$ cat config.mk
export PLATFORM = ihp-sg13g2
export DESIGN_NAME = ring_dco_cal
export DESIGN_NICKNAME = d
export VERILOG_FILES = /design/src/rtl/ring_dco_pkg.sv /design/src/rtl/ring_dco_edge_sync.sv /design/src/rtl/ring_dco_cal.sv
export SDC_FILE = /design/constraint.sdc
export NUM_CORES = 1
export LEC_CHECK = 0
export ABC_AREA = 1
export CAP_MARGIN = 20
export CORE_ASPECT_RATIO = 1.1
export CORE_UTILIZATION = 45
export CTS_BUF_LIST = sg13g2_buf_16
export CTS_CLUSTER_DIAMETER = 200
export DETAILED_ROUTE_END_ITERATION = 7
export DONT_BUFFER_PORTS = 1
export GPL_TIMING_DRIVEN = 0
export MAX_ROUTING_LAYER = Metal4
export PLACE_DENSITY = 0.71
export SKIP_LAST_GASP = 1
export SYNTH_ARGS = -nofsm -noshare
export SYNTH_HDL_FRONTEND = slang
export SYNTH_HIERARCHICAL = 1
export SYNTH_SLANG_ARGS = --single-unit
$ cat constraint.sdc
create_clock -name clk_ref -period 5.69 [get_ports clk_ref]
set_input_delay 0.8535 -clock clk_ref [delete_from_list [all_inputs] [get_ports clk_ref]]
set_output_delay 0.8535 -clock clk_ref [all_outputs]
set_load 0.02 [all_outputs]
$ cat src/rtl/ring_dco_pkg.sv
// ring_dco_pkg: shared state/phase types and sizing helpers for the ring DCO calibrator
package ring_dco_pkg;

    typedef enum logic [1:0] {IDLE, SETTLE, MEAS, EVAL} state_t;
    typedef enum logic [1:0] {SAR, VERIFY, TRACK} phase_t;

    // bits needed to count 0..n-1
    function automatic int ctr_w(input int n);
        return (n < 2) ? 1 : $clog2(n);
    endfunction

    // bits needed to encode ring lengths 0..max_stages
    function automatic int sel_w(input int max_stages);
        return $clog2(max_stages + 1);
    endfunction

endpackage

$ cat src/rtl/ring_dco_edge_sync.sv
// ring_dco_edge_sync: 2-flop synchronizer plus edge flop, one-cycle pulse on each osc_div rise
// Ports: clk_ref/reset (sync, active-high), osc_div (async in), rise (pulse out)
module ring_dco_edge_sync (
    input  logic clk_ref,
    input  logic reset,
    input  logic osc_div,
    output logic rise
);

    logic [2:0] sync;

    always_ff @(posedge clk_ref) begin
        if (reset) sync <= '0;
        else       sync <= {sync[1:0], osc_div};
    end

    assign rise = sync[1] & ~sync[2];

endmodule

$ cat src/rtl/ring_dco_cal.sv
// ring_dco_cal: SAR calibration and +/-1 LSB drift tracking of the ring DCO tuning code
// Ports: clk_ref/reset (sync, active-high); start, track_en, target, stage_sel_in (control in);
//        osc_div (async divided DCO); code, stage_sel (to DCO); busy, done, lock, meas_count (status)
module ring_dco_cal
    import ring_dco_pkg::*;
#(
    parameter int CODE_W     = 8,
    parameter int CNT_W      = 16,
    parameter int WIN_CYC    = 256,
    parameter int SETTLE_CYC = 16,
    parameter int TOL        = 1,
    parameter int MAX_STAGES = 15,
    parameter int SEL_W      = sel_w(MAX_STAGES)
) (
    input  logic              clk_ref,
    input  logic              reset,
    input  logic              start,
    input  logic              track_en,
    input  logic [CNT_W-1:0]  target,
    input  logic [SEL_W-1:0]  stage_sel_in,
    input  logic              osc_div,
    output logic [CODE_W-1:0] code,
    output logic [SEL_W-1:0]  stage_sel,
    output logic              busy,
    output logic              done,
    output logic              lock,
    output logic [CNT_W-1:0]  meas_count
);

    localparam int TMR_W = ctr_w(WIN_CYC > SETTLE_CYC ? WIN_CYC : SETTLE_CYC);
    localparam int IDX_W = ctr_w(CODE_W);
    localparam logic [TMR_W-1:0]  SET_LAST = TMR_W'(SETTLE_CYC - 1);
    localparam logic [TMR_W-1:0]  WIN_LAST = TMR_W'(WIN_CYC - 1);
    localparam logic [CNT_W:0]    TOL_X    = (CNT_W + 1)'(TOL);
    localparam logic [CODE_W-1:0] CODE_MID = {1'b1, {(CODE_W-1){1'b0}}};

    state_t             state, state_n;
    phase_t             phase, phase_n;
    logic [IDX_W-1:0]   idx, idx_n;
    logic [TMR_W-1:0]   tmr, tmr_n;
    logic [CNT_W-1:0]   cnt, cnt_n, tgt, tgt_n, meas_n;
    logic [CODE_W-1:0]  code_n;
    logic [SEL_W-1:0]   sel_n;
    logic               busy_n, done_n, lock_n, rise, over, under;

    ring_dco_edge_sync u_sync (
        .clk_ref (clk_ref),
        .reset   (reset),
        .osc_div (osc_div),
        .rise    (rise)
    );

    // one extra bit keeps target+TOL and count+TOL from wrapping
    assign over  = {1'b0, cnt} > ({1'b0, tgt} + TOL_X);
    assign under = ({1'b0, cnt} + TOL_X) < {1'b0, tgt};

    always_ff @(posedge clk_ref) begin
        if (reset) begin
            state      <= IDLE;
            phase      <= SAR;
            idx        <= '0;
            tmr        <= '0;
            cnt        <= '0;
            tgt        <= '0;
            code       <= CODE_MID;
            stage_sel  <= '0;
            busy       <= 1'b0;
            done       <= 1'b0;
            lock       <= 1'b0;
            meas_count <= '0;
        end else begin
            state      <= state_n;
            phase      <= phase_n;
            idx        <= idx_n;
            tmr        <= tmr_n;
            cnt        <= cnt_n;
            tgt        <= tgt_n;
            code       <= code_n;
            stage_sel  <= sel_n;
            busy       <= busy_n;
            done       <= done_n;
            lock       <= lock_n;
            meas_count <= meas_n;
        end
    end

    always_comb begin
        state_n = state;
        phase_n = phase;
        idx_n   = idx;
        tmr_n   = tmr + 1'b1;
        cnt_n   = cnt;
        tgt_n   = tgt;
        code_n  = code;
        sel_n   = stage_sel;
        busy_n  = busy;
        done_n  = 1'b0;
        lock_n  = lock;
        meas_n  = meas_count;
        case (state)
            IDLE: if (start) begin
                tgt_n   = target;
                sel_n   = stage_sel_in;
                code_n  = CODE_MID;
                idx_n   = IDX_W'(CODE_W - 1);
                phase_n = SAR;
                tmr_n   = '0;
                busy_n  = 1'b1;
                state_n = SETTLE;
            end
            SETTLE: if (tmr == SET_LAST) begin
                tmr_n   = '0;
                cnt_n   = '0;
                state_n = MEAS;
            end
            MEAS: begin
                cnt_n   = (rise && !(&cnt)) ? cnt + 1'b1 : cnt;
                state_n = (tmr == WIN_LAST) ? EVAL : MEAS;
            end
            EVAL: begin
                meas_n  = cnt;
                lock_n  = !over && !under;
                tmr_n   = '0;
                state_n = SETTLE;
                case (phase)
                    SAR: begin
                        if (cnt > tgt) code_n[idx] = 1'b0;
                        if (idx != '0) begin
                            idx_n = idx - 1'b1;
                            code_n[idx - 1'b1] = 1'b1;
                        end else begin
                            phase_n = VERIFY;
                        end
                    end
                    VERIFY: begin
                        done_n  = 1'b1;
                        phase_n = track_en ? TRACK : VERIFY;
                        state_n = track_en ? SETTLE : IDLE;
                        busy_n  = track_en;
                    end
                    default: begin
                        code_n  = (over && code != '0) ? code - 1'b1 :
                                  (under && !(&code)) ? code + 1'b1 : code;
                        state_n = track_en ? SETTLE : IDLE;
                        busy_n  = track_en;
                    end
                endcase
            end
            default: state_n = IDLE;
        endcase
    end

endmodule
* Word level (Yosys, flattened, before mapping)
Cells that the tools add are included.
** Cells by class
- Reduce and logical (&&, ||, !) cells :: 26
- Order comparisons :: 7
- Equality and inequality tests :: 16
- Mux-type cells :: 38
- Add/sub/neg operators :: 7
- Bitwise logic cells :: 6
** Operators by type and width (count)
- two-way mux 8 bit :: 9
- adder 16 x 1 -> 17 bit, second input constant :: 2
- two-way mux 16 bit :: 2
- one-hot mux 16 bit (2 select lines) :: 1
- one-hot mux 8 bit (2 select lines) :: 2
- one-hot mux 8 bit (3 select lines) :: 1
- greater-than comparator 16 x 17 -> 1 bit :: 1
- < comparator 17 x 16 -> 1 bit :: 1
- adder 16 x 1 -> 16 bit, second input constant :: 1
- adder 8 x 1 -> 8 bit, second input constant :: 2
- greater-than comparator 16 bit :: 1
- AND reduction 16 bit :: 1
- inequality test 2 bit, second input constant :: 7
- AND reduction 4 bit :: 3
- two-way mux 2 bit :: 5
- two-way mux 3 bit :: 3
- bitwise AND 8 bit :: 1
- equality test 8 x 4 -> 1 bit, second input constant :: 1
- equality test 8 bit, second input constant :: 1
- < comparator 3 x 4 -> 1 bit, second input constant :: 2
- two-way mux 1 bit :: 8
- inverter 8 bit :: 1
- OR 8 bit :: 1
- one-hot mux 2 bit (2 select lines) :: 2
- other kinds (24) :: 41
** Word-level totals
- Bits in registers :: 81
- Logic and storage cells :: 113

* Depth between registers and ports, before layout
Gate-level depths: netlist (run 1).
- Word-level depth :: 13
- Depth in mapped cells :: 28
- Gate-level depth less buffers :: 26

* By module
Netlist (run 1), hierarchy kept.
** Modules (own cells, without submodules)
- ring_dco_cal :: cells an instance 712, area an instance 9405.5 um^2, times used 1
- ring_dco_edge_sync :: cells an instance 11, area an instance 223.2 um^2, times used 1

* Least setup slack after synthesis (run 1)
No wires, ideal clock.
- Kind :: reg-to-reg
- Start point :: reg tgt[2]
- End point :: reg code[7]
- Buffers on the path :: 1
- Cell stages (with the launch flop) :: 24
- Arrival :: 2.104 ns
- Library setup time :: 0.119 ns
- Slack :: 3.467 ns
- Data required time :: 5.571 ns
- Clock period less this slack :: 2.223 ns
- Cell sequence :: dfrbpq_1 > inv_16 > nor3_2 > nand2_2 > nor2_2 > nand3_1 > nor3_2 > nand2_2 > nor3_2 > nor3_2 > nand2_2 > nand3_1 > buf_8 > xnor2_1 > nor2_2 > nand3_1 > nand2_2 > nand3_1 > nand2_1 > nand2_2 > nand3_1 > nand2_2 > nand2_2 > nand2_2
** Between the ends
- Word-level cells in the longest chain between the ends :: 8
- Elaborated cells on any way between the ends :: 16
- Those cells by class :: add/sub (1); order compare (3); eq/ne (1); mux (7); bitwise (1); reduce/logical (3)
** Ends and longest elaborated chain
- start: declaration :: line ring_dco_cal.sv:41 : logic [CNT_W-1:0] cnt, cnt_n, tgt, tgt_n, meas_n;
- start signal: assignment :: line ring_dco_cal.sv:77 : tgt <= tgt_n;
- branches (longest 8 deep; another with adder 16 x 1 -> 17 bit)
- end signal: assignment :: line ring_dco_cal.sv:78 : code <= code_n;
- end: declaration :: line ring_dco_cal.sv:22 : output logic [CODE_W-1:0] code,
Parallel ways; which one is timed is not known. The select of a mux whose other input is x is not followed.
A chain may end at the register's enable or synchronous reset.

* Worst setup path in the final report (run 1)
- Start point :: reg cnt[1]
- End point :: reg cnt[7]
** Between the ends
- Word-level cells in the longest chain between the ends :: 5
- Elaborated cells on any way between the ends :: 8
- Those cells by class :: add/sub (1); eq/ne (1); mux (2); reduce/logical (4)
** Ends and longest elaborated chain
- start: declaration :: line ring_dco_cal.sv:41
- start signal: assignment :: line ring_dco_cal.sv:76 : cnt <= cnt_n;
- branches (longest 5 deep; another with adder 16 x 1 -> 16 bit)
Parallel ways; which one is timed is not known. The select of a mux whose other input is x is not followed.

==> flow_summary.json, run 1 <==
{
  "htreeDepth": 4,
  "hpwl_um": 16100,
  "min_period_over_period": 0.505,
  "tns_ns": 0,
  "p_seq_frac": 0.446,
  "clkPwrFrac": 0.318,
  "synth_seq_area_share": 0.412,
  "relSlewSlack": 0.868,
  "hold_ws_ns": 0.253,
  "skew_ns": 0.00795,
  "setup_violations": 0,
  "cts_inserted_buffers": 17,
  "slowest_stage": "buf_1",
  "syn_to_final_growth_pct": 16.5,
  "dp_slack_ns": 2.86,
  "crit_fanout": 8,
  "dpl.cell_count": 824,
  "drive_gt1_frac": 0.0970,
  "yosys_register_bits": 81,
  "fp.dieW_um": 174,
  "synth_cell_type_count": 35,
  "die-area_mm2": 0.0329,
  "gp_congestion": 0.589,
  "grt_max_degree": 17,
  "ant_nets": 0,
  "start_kind": "register",
  "fin_ws_ns": 2.82,
  "first_pass_iters": 4,
  "drc": 0,
  "critPathMaxStageDelay_ns": 0.23,
  "p_int_mw": 1.47,
  "viasPerCell": 5.78,
  "cts_tree": "done",
  "wl_per_cell_um": 24.0,
  "clk_latency_ns": 0.22,
  "report.final.slew_viol_count": 0,
  "overflow": 0,
  "finalNetCount": 868,
  "p_per_area_mw_per_mm2": 180,
  "end_kind": "register",
  "path_clk_slew_ns": 0.03,
  "worst_pin_slew_ns": 0.330,
  "drv_fanout": 1,
  "rsz0062_at_grt": "no",
  "timing.final.crit_period_ns": 2.87,
  "swShare": 0.272,
  "syn_area_per_cell_um2": 13.3,
  "num_tap_cells": 0,
  "synth_commonest_cells": "93 x a21oi_1, 91 x nand2_1, 81 x dfrbpq_1, 81 x inv_1, 77 x nor2_1",
  "critPathRequiredTime_ns": 5.77,
  "status": "finished, violations left",
  "initial_core_util": 0.458,
  "grt_pass1_wl_um": 32300,
  "yosysTopAreaCell": "dfrbpq_1",
  "cp_data_arrival_time_ns": 2.95,
  "cts_resized": 0,
  "cp_top_family": "simple AND/OR/NAND/NOR gates",
  "rows": 40,
  "fp.coreArea_mm2": 0.0210,
  "yosysTopAreaCellShare": 0.412,
  "netSwitchingPower_uw": 550,
  "pin_count": 56,
  "finalHoldViolCount": 0,
  "num_vias": 4950,
  "cap_violations": 0,
  "min_path_type": "reg2reg",
  "track_usage": 0.120,
  "leakage_nw": 664,
  "ys_warn_count": 4,
  "yosysMostFrequentCell": "a21oi_1",
  "cts_setup_buffers": 0,
  "synth_cells": 723,
  "diodes": 0,
  "combPwrFrac": 0.236,
  "fillers": 1235,
  "path_buf_inv": 9,
  "synth_area_leaders": "dfrbpq_1 41%, a21oi_1 8.8%, nand2_1 6.9%",
  "cts-root-buf": "buf_16",
  "routed_wl_um": 20500,
  "cts_hold_buf": 0,
  "drtIter0Drc": 345,
  "path_class": "reg2reg",
  "die_h_um": 188,
  "synthesis.area_mm2": 0.00963,
  "final_cell_count_no_fill": 856,
  "power_mw": 2.02,
  "grt_pass1_vias": 4972,
  "violations": "max-fanout violations",
  "ir_worst_vdd_mv": 3.58,
  "clock_sinks": 81,
  "clockBufferDepth": 2,
  "grt_antenna_before_repair": 0,
  "cp_common_cell": "nor2_2",
  "port_buffers": 0,
  "max_freq_ghz": 0.348,
  "synth_ff_type": "dfrbpq_1"
}
==> worst reg2reg max path: stages, from the launching register on <==
cell	delay, ns
dfrbpq_1	0.18
buf_8	0.08
nand3_1	0.15
nor2_2	0.14
nand3_1	0.18
nor2_2	0.13
nand2_2	0.08
nor2_2	0.08
nand2_2	0.07
nor2_2	0.07
inv_1	0.05
nor2_2	0.06
inv_1	0.05
nor2_2	0.07
inv_1	0.05
nor2_2	0.07
inv_1	0.05
nor3_1	0.20
o21ai_1	0.09
nand2_1	0.05
buf_4	0.09
buf_1	0.18
buf_2	0.15
buf_1	0.23
a21oi_1	0.08
nor3_1	0.10
==> cell families after synthesis <==
group | share of synthesized area
xor+xnor | 0.0452
buf+inv | 0.102
simple gates | 0.271
compound gates | 0.169
other cells | 0.00151
flops | 0.412
==> layout by cell type (no fill, tap or decap), types with 2 or more instances in the layout <==
master	n
nand2b_1	11
nand3_1	37
xor2_1	6
o21ai_1	69
buf_16	18
inv_2	7
nor2_1	77
tiehi	81
buf_8	4
nor3_2	4
nand2_2	18
a21oi_1	93
a22oi_1	9
and2_1	3
inv_1	96
buf_4	7
buf_1	42
a221oi_1	2
buf_2	2
inv_4	3
nor4_1	4
xnor2_1	24
nand2_1	91
nor2_2	15
nor2b_1	9
dfrbpq_1	81
nor3_1	30
nand4_1	6
==> metrics by stage <==
step	utilization	instance area (um2)
2_1_floorplan	-	10200
4_1_cts	0.533	11200
5_1_grt	0.533	11200
6_report	0.533	11200
3_3_place_gp	0.485	10200
3_5_place_dp	0.492	10400
==> power by group through the flow <==
stage	Sequential [mW]	Combinational, mW	Clock, mW
global placement	0.906	0.453	0
global route	0.906	0.535	0.672
CTS	0.901	0.472	0.651
floorplan	0.895	0.367	0
detailed placement	0.907	0.470	0
finish	0.900	0.477	0.642
==> sequential cells by signal (all words and copies together) (netlist names) <==
register,flops
state,2
cnt,16
phase,2
tgt,16
busy,1
meas_count,16
lock,1
done,1
u_sync/sync,3
stage_sel,4
code,8
tmr,8
idx,3
==> layout make-up <==
type                    instances  area (um2)  share of cell area
clock inverters                15        81.6             0.00728
tie cells                      81         588              0.0524
repair buffers                 22         160              0.0142
plain buffers                  34         405              0.0361
flip-flops and latches         81        3970               0.354
inverters                      93         577              0.0514
clock buffers                  17         771              0.0688
multi-input cells             513        4660               0.416
==> layer usage <==
metal / vias to the layer above / routed length (um) / track usage
Metal5: - / 0 / -
Metal4: 0 / 700 / 0.00192
Metal3: 116 / 9150 / 0.137
Metal2: 2218 / 10700 / 0.217
Metal1: 2616 / - / -
==> path summary, 6_finish.rpt <==
path / from / to / slack (ns) / depth (start not counted)
worst max-delay path: cnt[1]$_SDFFE_PP0P_ / cnt[7]$_SDFFE_PP0P_ / 2.82 / 25
worst min-delay path: u_sync/sync[0]$_SDFF_PP0_ / u_sync/sync[1]$_SDFF_PP0_ / 0.25 / 2
worst max register to register: cnt[1]$_SDFFE_PP0P_ / cnt[7]$_SDFFE_PP0P_ / 2.82 / 25
worst min register to register: u_sync/sync[0]$_SDFF_PP0_ / u_sync/sync[1]$_SDFF_PP0_ / 0.25 / 2
Note: power is estimated with default switching activity, not from simulation.
==> inputs of run 2 (changes only) <==
--- a/config.mk
+++ b/config.mk
@@ -15,7 +15,7 @@
 export DONT_BUFFER_PORTS = 1
 export GPL_TIMING_DRIVEN = 0
 export MAX_ROUTING_LAYER = Metal4
-export PLACE_DENSITY = 0.71
+export PLACE_DENSITY = 0.73
 export SKIP_LAST_GASP = 1
 export SYNTH_ARGS = -nofsm -noshare
 export SYNTH_HDL_FRONTEND = slang
==> constraint.sdc (replaced) <==
create_clock -name clk_ref -period 2.5 [get_ports clk_ref]
set_input_delay 0.375 -clock clk_ref [delete_from_list [all_inputs] [get_ports clk_ref]]
set_output_delay 0.375 -clock clk_ref [all_outputs]
set_load 0.02 [all_outputs]
==> flow_summary.json, run 2 (same netlist as run 1, synthesis figures left out) <==
{
  "relSlewSlack": 0.865,
  "crit_fanout": 8,
  "grt_antenna_before_repair": 0,
  "wl_metal2_um": 10600,
  "wl_metal3_um": 9030,
  "routed_wl_um": 21100,
  "cts-root-buf": "buf_16",
  "start_kind": "register",
  "violations": "max-fanout violations",
  "wl_per_cell_um": 23.5,
  "end_kind": "register",
  "fillers": 1223,
  "min_path_type": "in2reg",
  "pin_count": 56,
  "worst_pin_slew_ns": 0.338,
  "route.metal4.wl_um": 1460,
  "highest_layer": "Metal4",
  "rr_startpoint": "tgt[1]$_SDFFE_PP0P_",
  "viasPerCell": 5.76,
  "die_h_um": 188,
  "ant_nets": 0,
  "num_vias": 5164,
  "syn_to_final_growth_pct": 20.7,
  "port_buffers": 0,
  "final_cell_mix": "92 x a21oi_1, 91 x inv_1, 83 x nand2_1, 81 x buf_1, 81 x tiehi",
  "clockBufferDepth": 2,
  "die-area_mm2": 0.0329,
  "max_freq_ghz": 0.404,
  "num_tap_cells": 0,
  "first_pass_iters": 5,
  "drc": 0,
  "finalInstanceArea_mm2": 0.0116,
  "timing.final.crit_period_ns": 2.47,
  "path_class": "reg2reg",
  "grt_max_degree": 17,
  "initial_core_util": 0.458,
  "drtIter0Drc": 360,
  "status": "finished, violations left",
  "overflow": 0,
  "dpl-instance-area_mm2": 0.0104,
  "clk_latency_ns": 0.22,
  "track_usage": 0.121,
  "hpwl_um": 15900,
  "cts_tree": "done",
  "power_mw": 4.69,
  "min_period_over_period": 0.990,
  "drv_fanout": 1,
  "drive_gt1_frac": 0.122,
  "gp_congestion": 0.590,
  "fp.dieW_um": 174,
  "startpoint": "tgt[1]$_SDFFE_PP0P_",
  "largestRegisters": "cnt: 16 flops, meas_count: 16 flops, tgt: 16 flops",
  "skew_ns": 0.00436,
  "cts_inserted_buffers": 17,
  "finalHoldViolCount": 0,
  "finalNetCount": 908,
  "leakage_nw": 644,
  "htreeDepth": 4,
  "ir_worst_vdd_mv": 10.7,
  "rsz0062_at_grt": "yes",
  "diodes": 0,
  "final_common_cell": "a21oi_1",
  "report.final.slew_viol_count": 0,
  "p_per_area_mw_per_mm2": 403,
  "clock_sinks": 81,
  "critPathRequiredTime_ns": 2.59,
  "fp.coreArea_mm2": 0.0210,
  "min-delay-start": "reset",
  "path_clk_slew_ns": 0.03,
  "setup_violations": 0,
  "rows": 40,
  "cp_data_arrival_time_ns": 2.57,
  "cts_hold_buf": 0,
  "cap_violations": 0,
  "grt_pass1_wl_um": 32800,
  "grt_pass1_vias": 4944
}
## run 2: changes by cell type in the layout (fill, tap and decap cells not counted), sizes merged
cell  previous run  this run
buf             73       113
## run 2: metrics by stage
| stage | hold slack (ns) | instances | util | TNS (ns) | setup WS (ns) |
|---|---|---|---|---|---|
| final | 0.213 | 896 | 0.552 | 0 | 0.0258 |
| after floorplan | 0.240 | 802 | - | 0 | 0.277 |
| after detailed placement | 0.247 | 824 | 0.492 | -3.71 | -0.346 |
| after CTS | 0.197 | 860 | 0.536 | 0 | 0.0223 |
| after global routing | 0.189 | 896 | 0.552 | -0.666 | -0.209 |
| after global placement | 0.242 | 802 | 0.485 | -0.0661 | -0.0189 |
## run 2: final timing paths
path	end	slack (ns)	cells after the start
worst min register to register	u_sync/sync[1]$_SDFF_PP0_	0.25	2
worst max-delay path	code[6]$_SDFFE_PP0P_	0.03	23
worst min-delay path	u_sync/sync[0]$_SDFF_PP0_	0.21	1
worst max register to register	code[6]$_SDFFE_PP0P_	0.03	23
## run 2: layout make-up
type,instances,area (um2),share of cell area
clock inverters,15,81.6,0.00703
clock buffers,17,771,0.0664
repair buffers,67,559,0.0481
plain buffers,29,319,0.0275
tie cells,81,588,0.0506
multi-input cells,513,4730,0.407
flip-flops and latches,81,3980,0.342
inverters,93,597,0.0514
## run 2: critical path, stage by stage (launching register included)
cell and delay, ns:
dfrbpq_2 0.21, nand2_2 0.08, nor3_2 0.16, nand2_2 0.09, nor2_2 0.07, nand3_1 0.10
buf_4 0.11, nor3_2 0.16, nand2_2 0.13, nor3_2 0.11, nor3_2 0.06, nand2_2 0.04
nand3_1 0.10, buf_8 0.12, buf_1 0.08, nand2b_2 0.05, nand2_2 0.07, nor2_2 0.08
nand3_1 0.08, o21ai_1 0.06, xor2_1 0.12, o21ai_1 0.12, nand2_1 0.08, a21oi_2 0.06
## run 2: metal layers
metal	global-route usage	vias to the layer above
Metal1	-	2686
Metal2	0.221	2269
Metal3	0.135	209
Metal4	0.00438	0
Metal5	-	-
## run 2: timing repair
action,4_1_cts,5_1_grt
endpoints found under the setup margin,21,21
setup buffers,4,41
pin swaps,4,32
resized for setup,9,29
## run 2: power breakdown
part | internal, mW | switching, mW
Sequential | 1.94 | 0.111
Clock | 0.998 | 0.455
Combinational | 0.456 | 0.720
Total | 3.40 | 1.29
==> inputs of run 3 (changes only) <==
--- a/config.mk
+++ b/config.mk
@@ -9,7 +9,6 @@
 export CAP_MARGIN = 20
 export CORE_ASPECT_RATIO = 1.1
 export CORE_UTILIZATION = 45
-export CTS_BUF_LIST = sg13g2_buf_16
 export CTS_CLUSTER_DIAMETER = 200
 export DETAILED_ROUTE_END_ITERATION = 7
 export DONT_BUFFER_PORTS = 1
==> flow_summary.json, run 3 (same netlist as run 1, synthesis figures left out) <==
{
  "die_h_um": 188,
  "htreeDepth": 4,
  "cp_data_arrival_time_ns": 2.66,
  "routed_wl_um": 21100,
  "grt_antenna_before_repair": 0,
  "setup_violations": 0,
  "diodes": 0,
  "num_tap_cells": 0,
  "syn_to_final_growth_pct": 20.4,
  "worst_pin_slew_ns": 0.349,
  "die-area_mm2": 0.0329,
  "finalNetCount": 903,
  "port_buffers": 0,
  "crit_fanout": 8,
  "drtIter0Drc": 349,
  "dpl-instance-area_mm2": 0.0104,
  "ant_nets": 0,
  "fillers": 1230,
  "cts-root-buf": "buf_8",
  "track_usage": 0.121,
  "cap_violations": 0,
  "path_clk_slew_ns": 0.03,
  "path_class": "reg2reg",
  "final_cell_mix": "91 x inv_1, 91 x a21oi_1, 83 x nand2_1, 81 x tiehi",
  "clockBufferDepth": 2,
  "start_kind": "register",
  "fp.dieW_um": 174,
  "hold_ws_ns": 0.128,
  "ir_worst_vdd_mv": 5.97,
  "skew_ns": 0.00571,
  "cts_tree": "done",
  "pin_count": 56,
  "min_path_type": "in2reg",
  "fp.coreArea_mm2": 0.0210,
  "wl_per_cell_um": 23.7,
  "drc": 0,
  "initial_core_util": 0.458,
  "end_kind": "register",
  "grt_pass1_vias": 4944,
  "drive_gt1_frac": 0.129,
  "grt_max_degree": 17,
  "relSlewSlack": 0.861,
  "leakage_nw": 645,
  "num_vias": 5164,
  "gp_congestion": 0.590,
  "viasPerCell": 5.80,
  "violations": "max-fanout violations",
  "timing.final.crit_period_ns": 2.48,
  "min_period_over_period": 0.994,
  "rows": 40,
  "cts_inserted_buffers": 17,
  "hpwl_um": 15900,
  "grt_pass1_wl_um": 32700,
  "finalHoldViolCount": 0,
  "largestRegisters": "cnt: 16 flops, meas_count: 16 flops, tgt: 16 flops",
  "p_per_area_mw_per_mm2": 403,
  "overflow": 0,
  "tns_ns": 0,
  "report.final.slew_viol_count": 0,
  "clock_sinks": 81,
  "first_pass_iters": 4,
  "max_freq_ghz": 0.402,
  "drv_fanout": 1,
  "rsz0062_at_grt": "yes",
  "status": "finished, violations left",
  "power_mw": 4.67,
  "clk_latency_ns": 0.30,
  "cts_hold_buf": 0,
  "critPathRequiredTime_ns": 2.68,
  "finalInstanceArea_mm2": 0.0116
}
-- run 3: changes by cell type in the layout (fill, tap and decap cells not counted), sizes merged --
cell	delta
buf	-5
-- run 3: per-layer routing --
metal / wire [um] / GRT usage
Metal5: 0 / -
Metal4: 1190 / 0.00438
Metal3: 9010 / 0.135
Metal2: 10900 / 0.220
-- run 3: through the flow --
step / utilization / setup WS (ns) / cells
2_1_floorplan: - / 0.277 / 802
3_3_place_gp: 0.485 / -0.0189 / 802
3_5_place_dp: 0.492 / -0.346 / 824
4_1_cts: 0.535 / 0.00798 / 859
5_1_grt: 0.551 / -0.217 / 891
6_report: 0.551 / 0.0151 / 891
-- run 3: layout make-up --
type                       count  area [um2]  share of cell area
multi-input combinational    513        4740               0.409
clock inverter                15        81.6             0.00705
buffer                        30         334              0.0288
clock buffer                  17         749              0.0647
tie                           81         588              0.0507
sequential                    81        3980               0.343
inverter                      93         597              0.0515
timing repair buffer          61         515              0.0445
-- run 3: timing repair --
item | 4_1_cts | 5_1_grt
pin swaps | 3 | 33
gates resized for setup | 9 | 35
endpoints found under the setup margin | 21 | 21
setup buffers | 3 | 36
cloned | 0 | 0
-- run 3: report_power, final --
group / internal [mW] / switching [mW]
clock network: 0.975 / 0.456
registers: 1.94 / 0.113
logic: 0.455 / 0.723
-- run 3: worst max-delay path, cell delays in order (launching register included) --
cell and delay [ns]:
dfrbpq_2 0.21, nand2_2 0.08, nor3_2 0.16, nand2_2 0.09, nor2_2 0.07, nand3_1 0.10
buf_4 0.11, nor3_2 0.16, inv_1 0.06, nand2_1 0.05, nand3_1 0.11, nor3_2 0.12
nand2_2 0.08, nand3_1 0.07, buf_8 0.10, nand2_2 0.06, a21oi_2 0.10, buf_1 0.11
nor2_2 0.04, nand3_1 0.04, o21ai_1 0.07, xor2_1 0.13, o21ai_1 0.12, nand2_1 0.08
a21oi_2 0.06
-- run 3: path summary, 6_finish.rpt --
path | start | slack [ns] | end | cells after the start
max | tgt[1]$_SDFFE_PP0P_ | 0.02 | code[6]$_SDFFE_PP0P_ | 24
min | reset | 0.13 | u_sync/sync[2]$_SDFF_PP0_ | 1
max reg2reg | tgt[1]$_SDFFE_PP0P_ | 0.02 | code[6]$_SDFFE_PP0P_ | 24
min reg2reg | u_sync/sync[0]$_SDFF_PP0_ | 0.25 | u_sync/sync[1]$_SDFF_PP0_ | 2
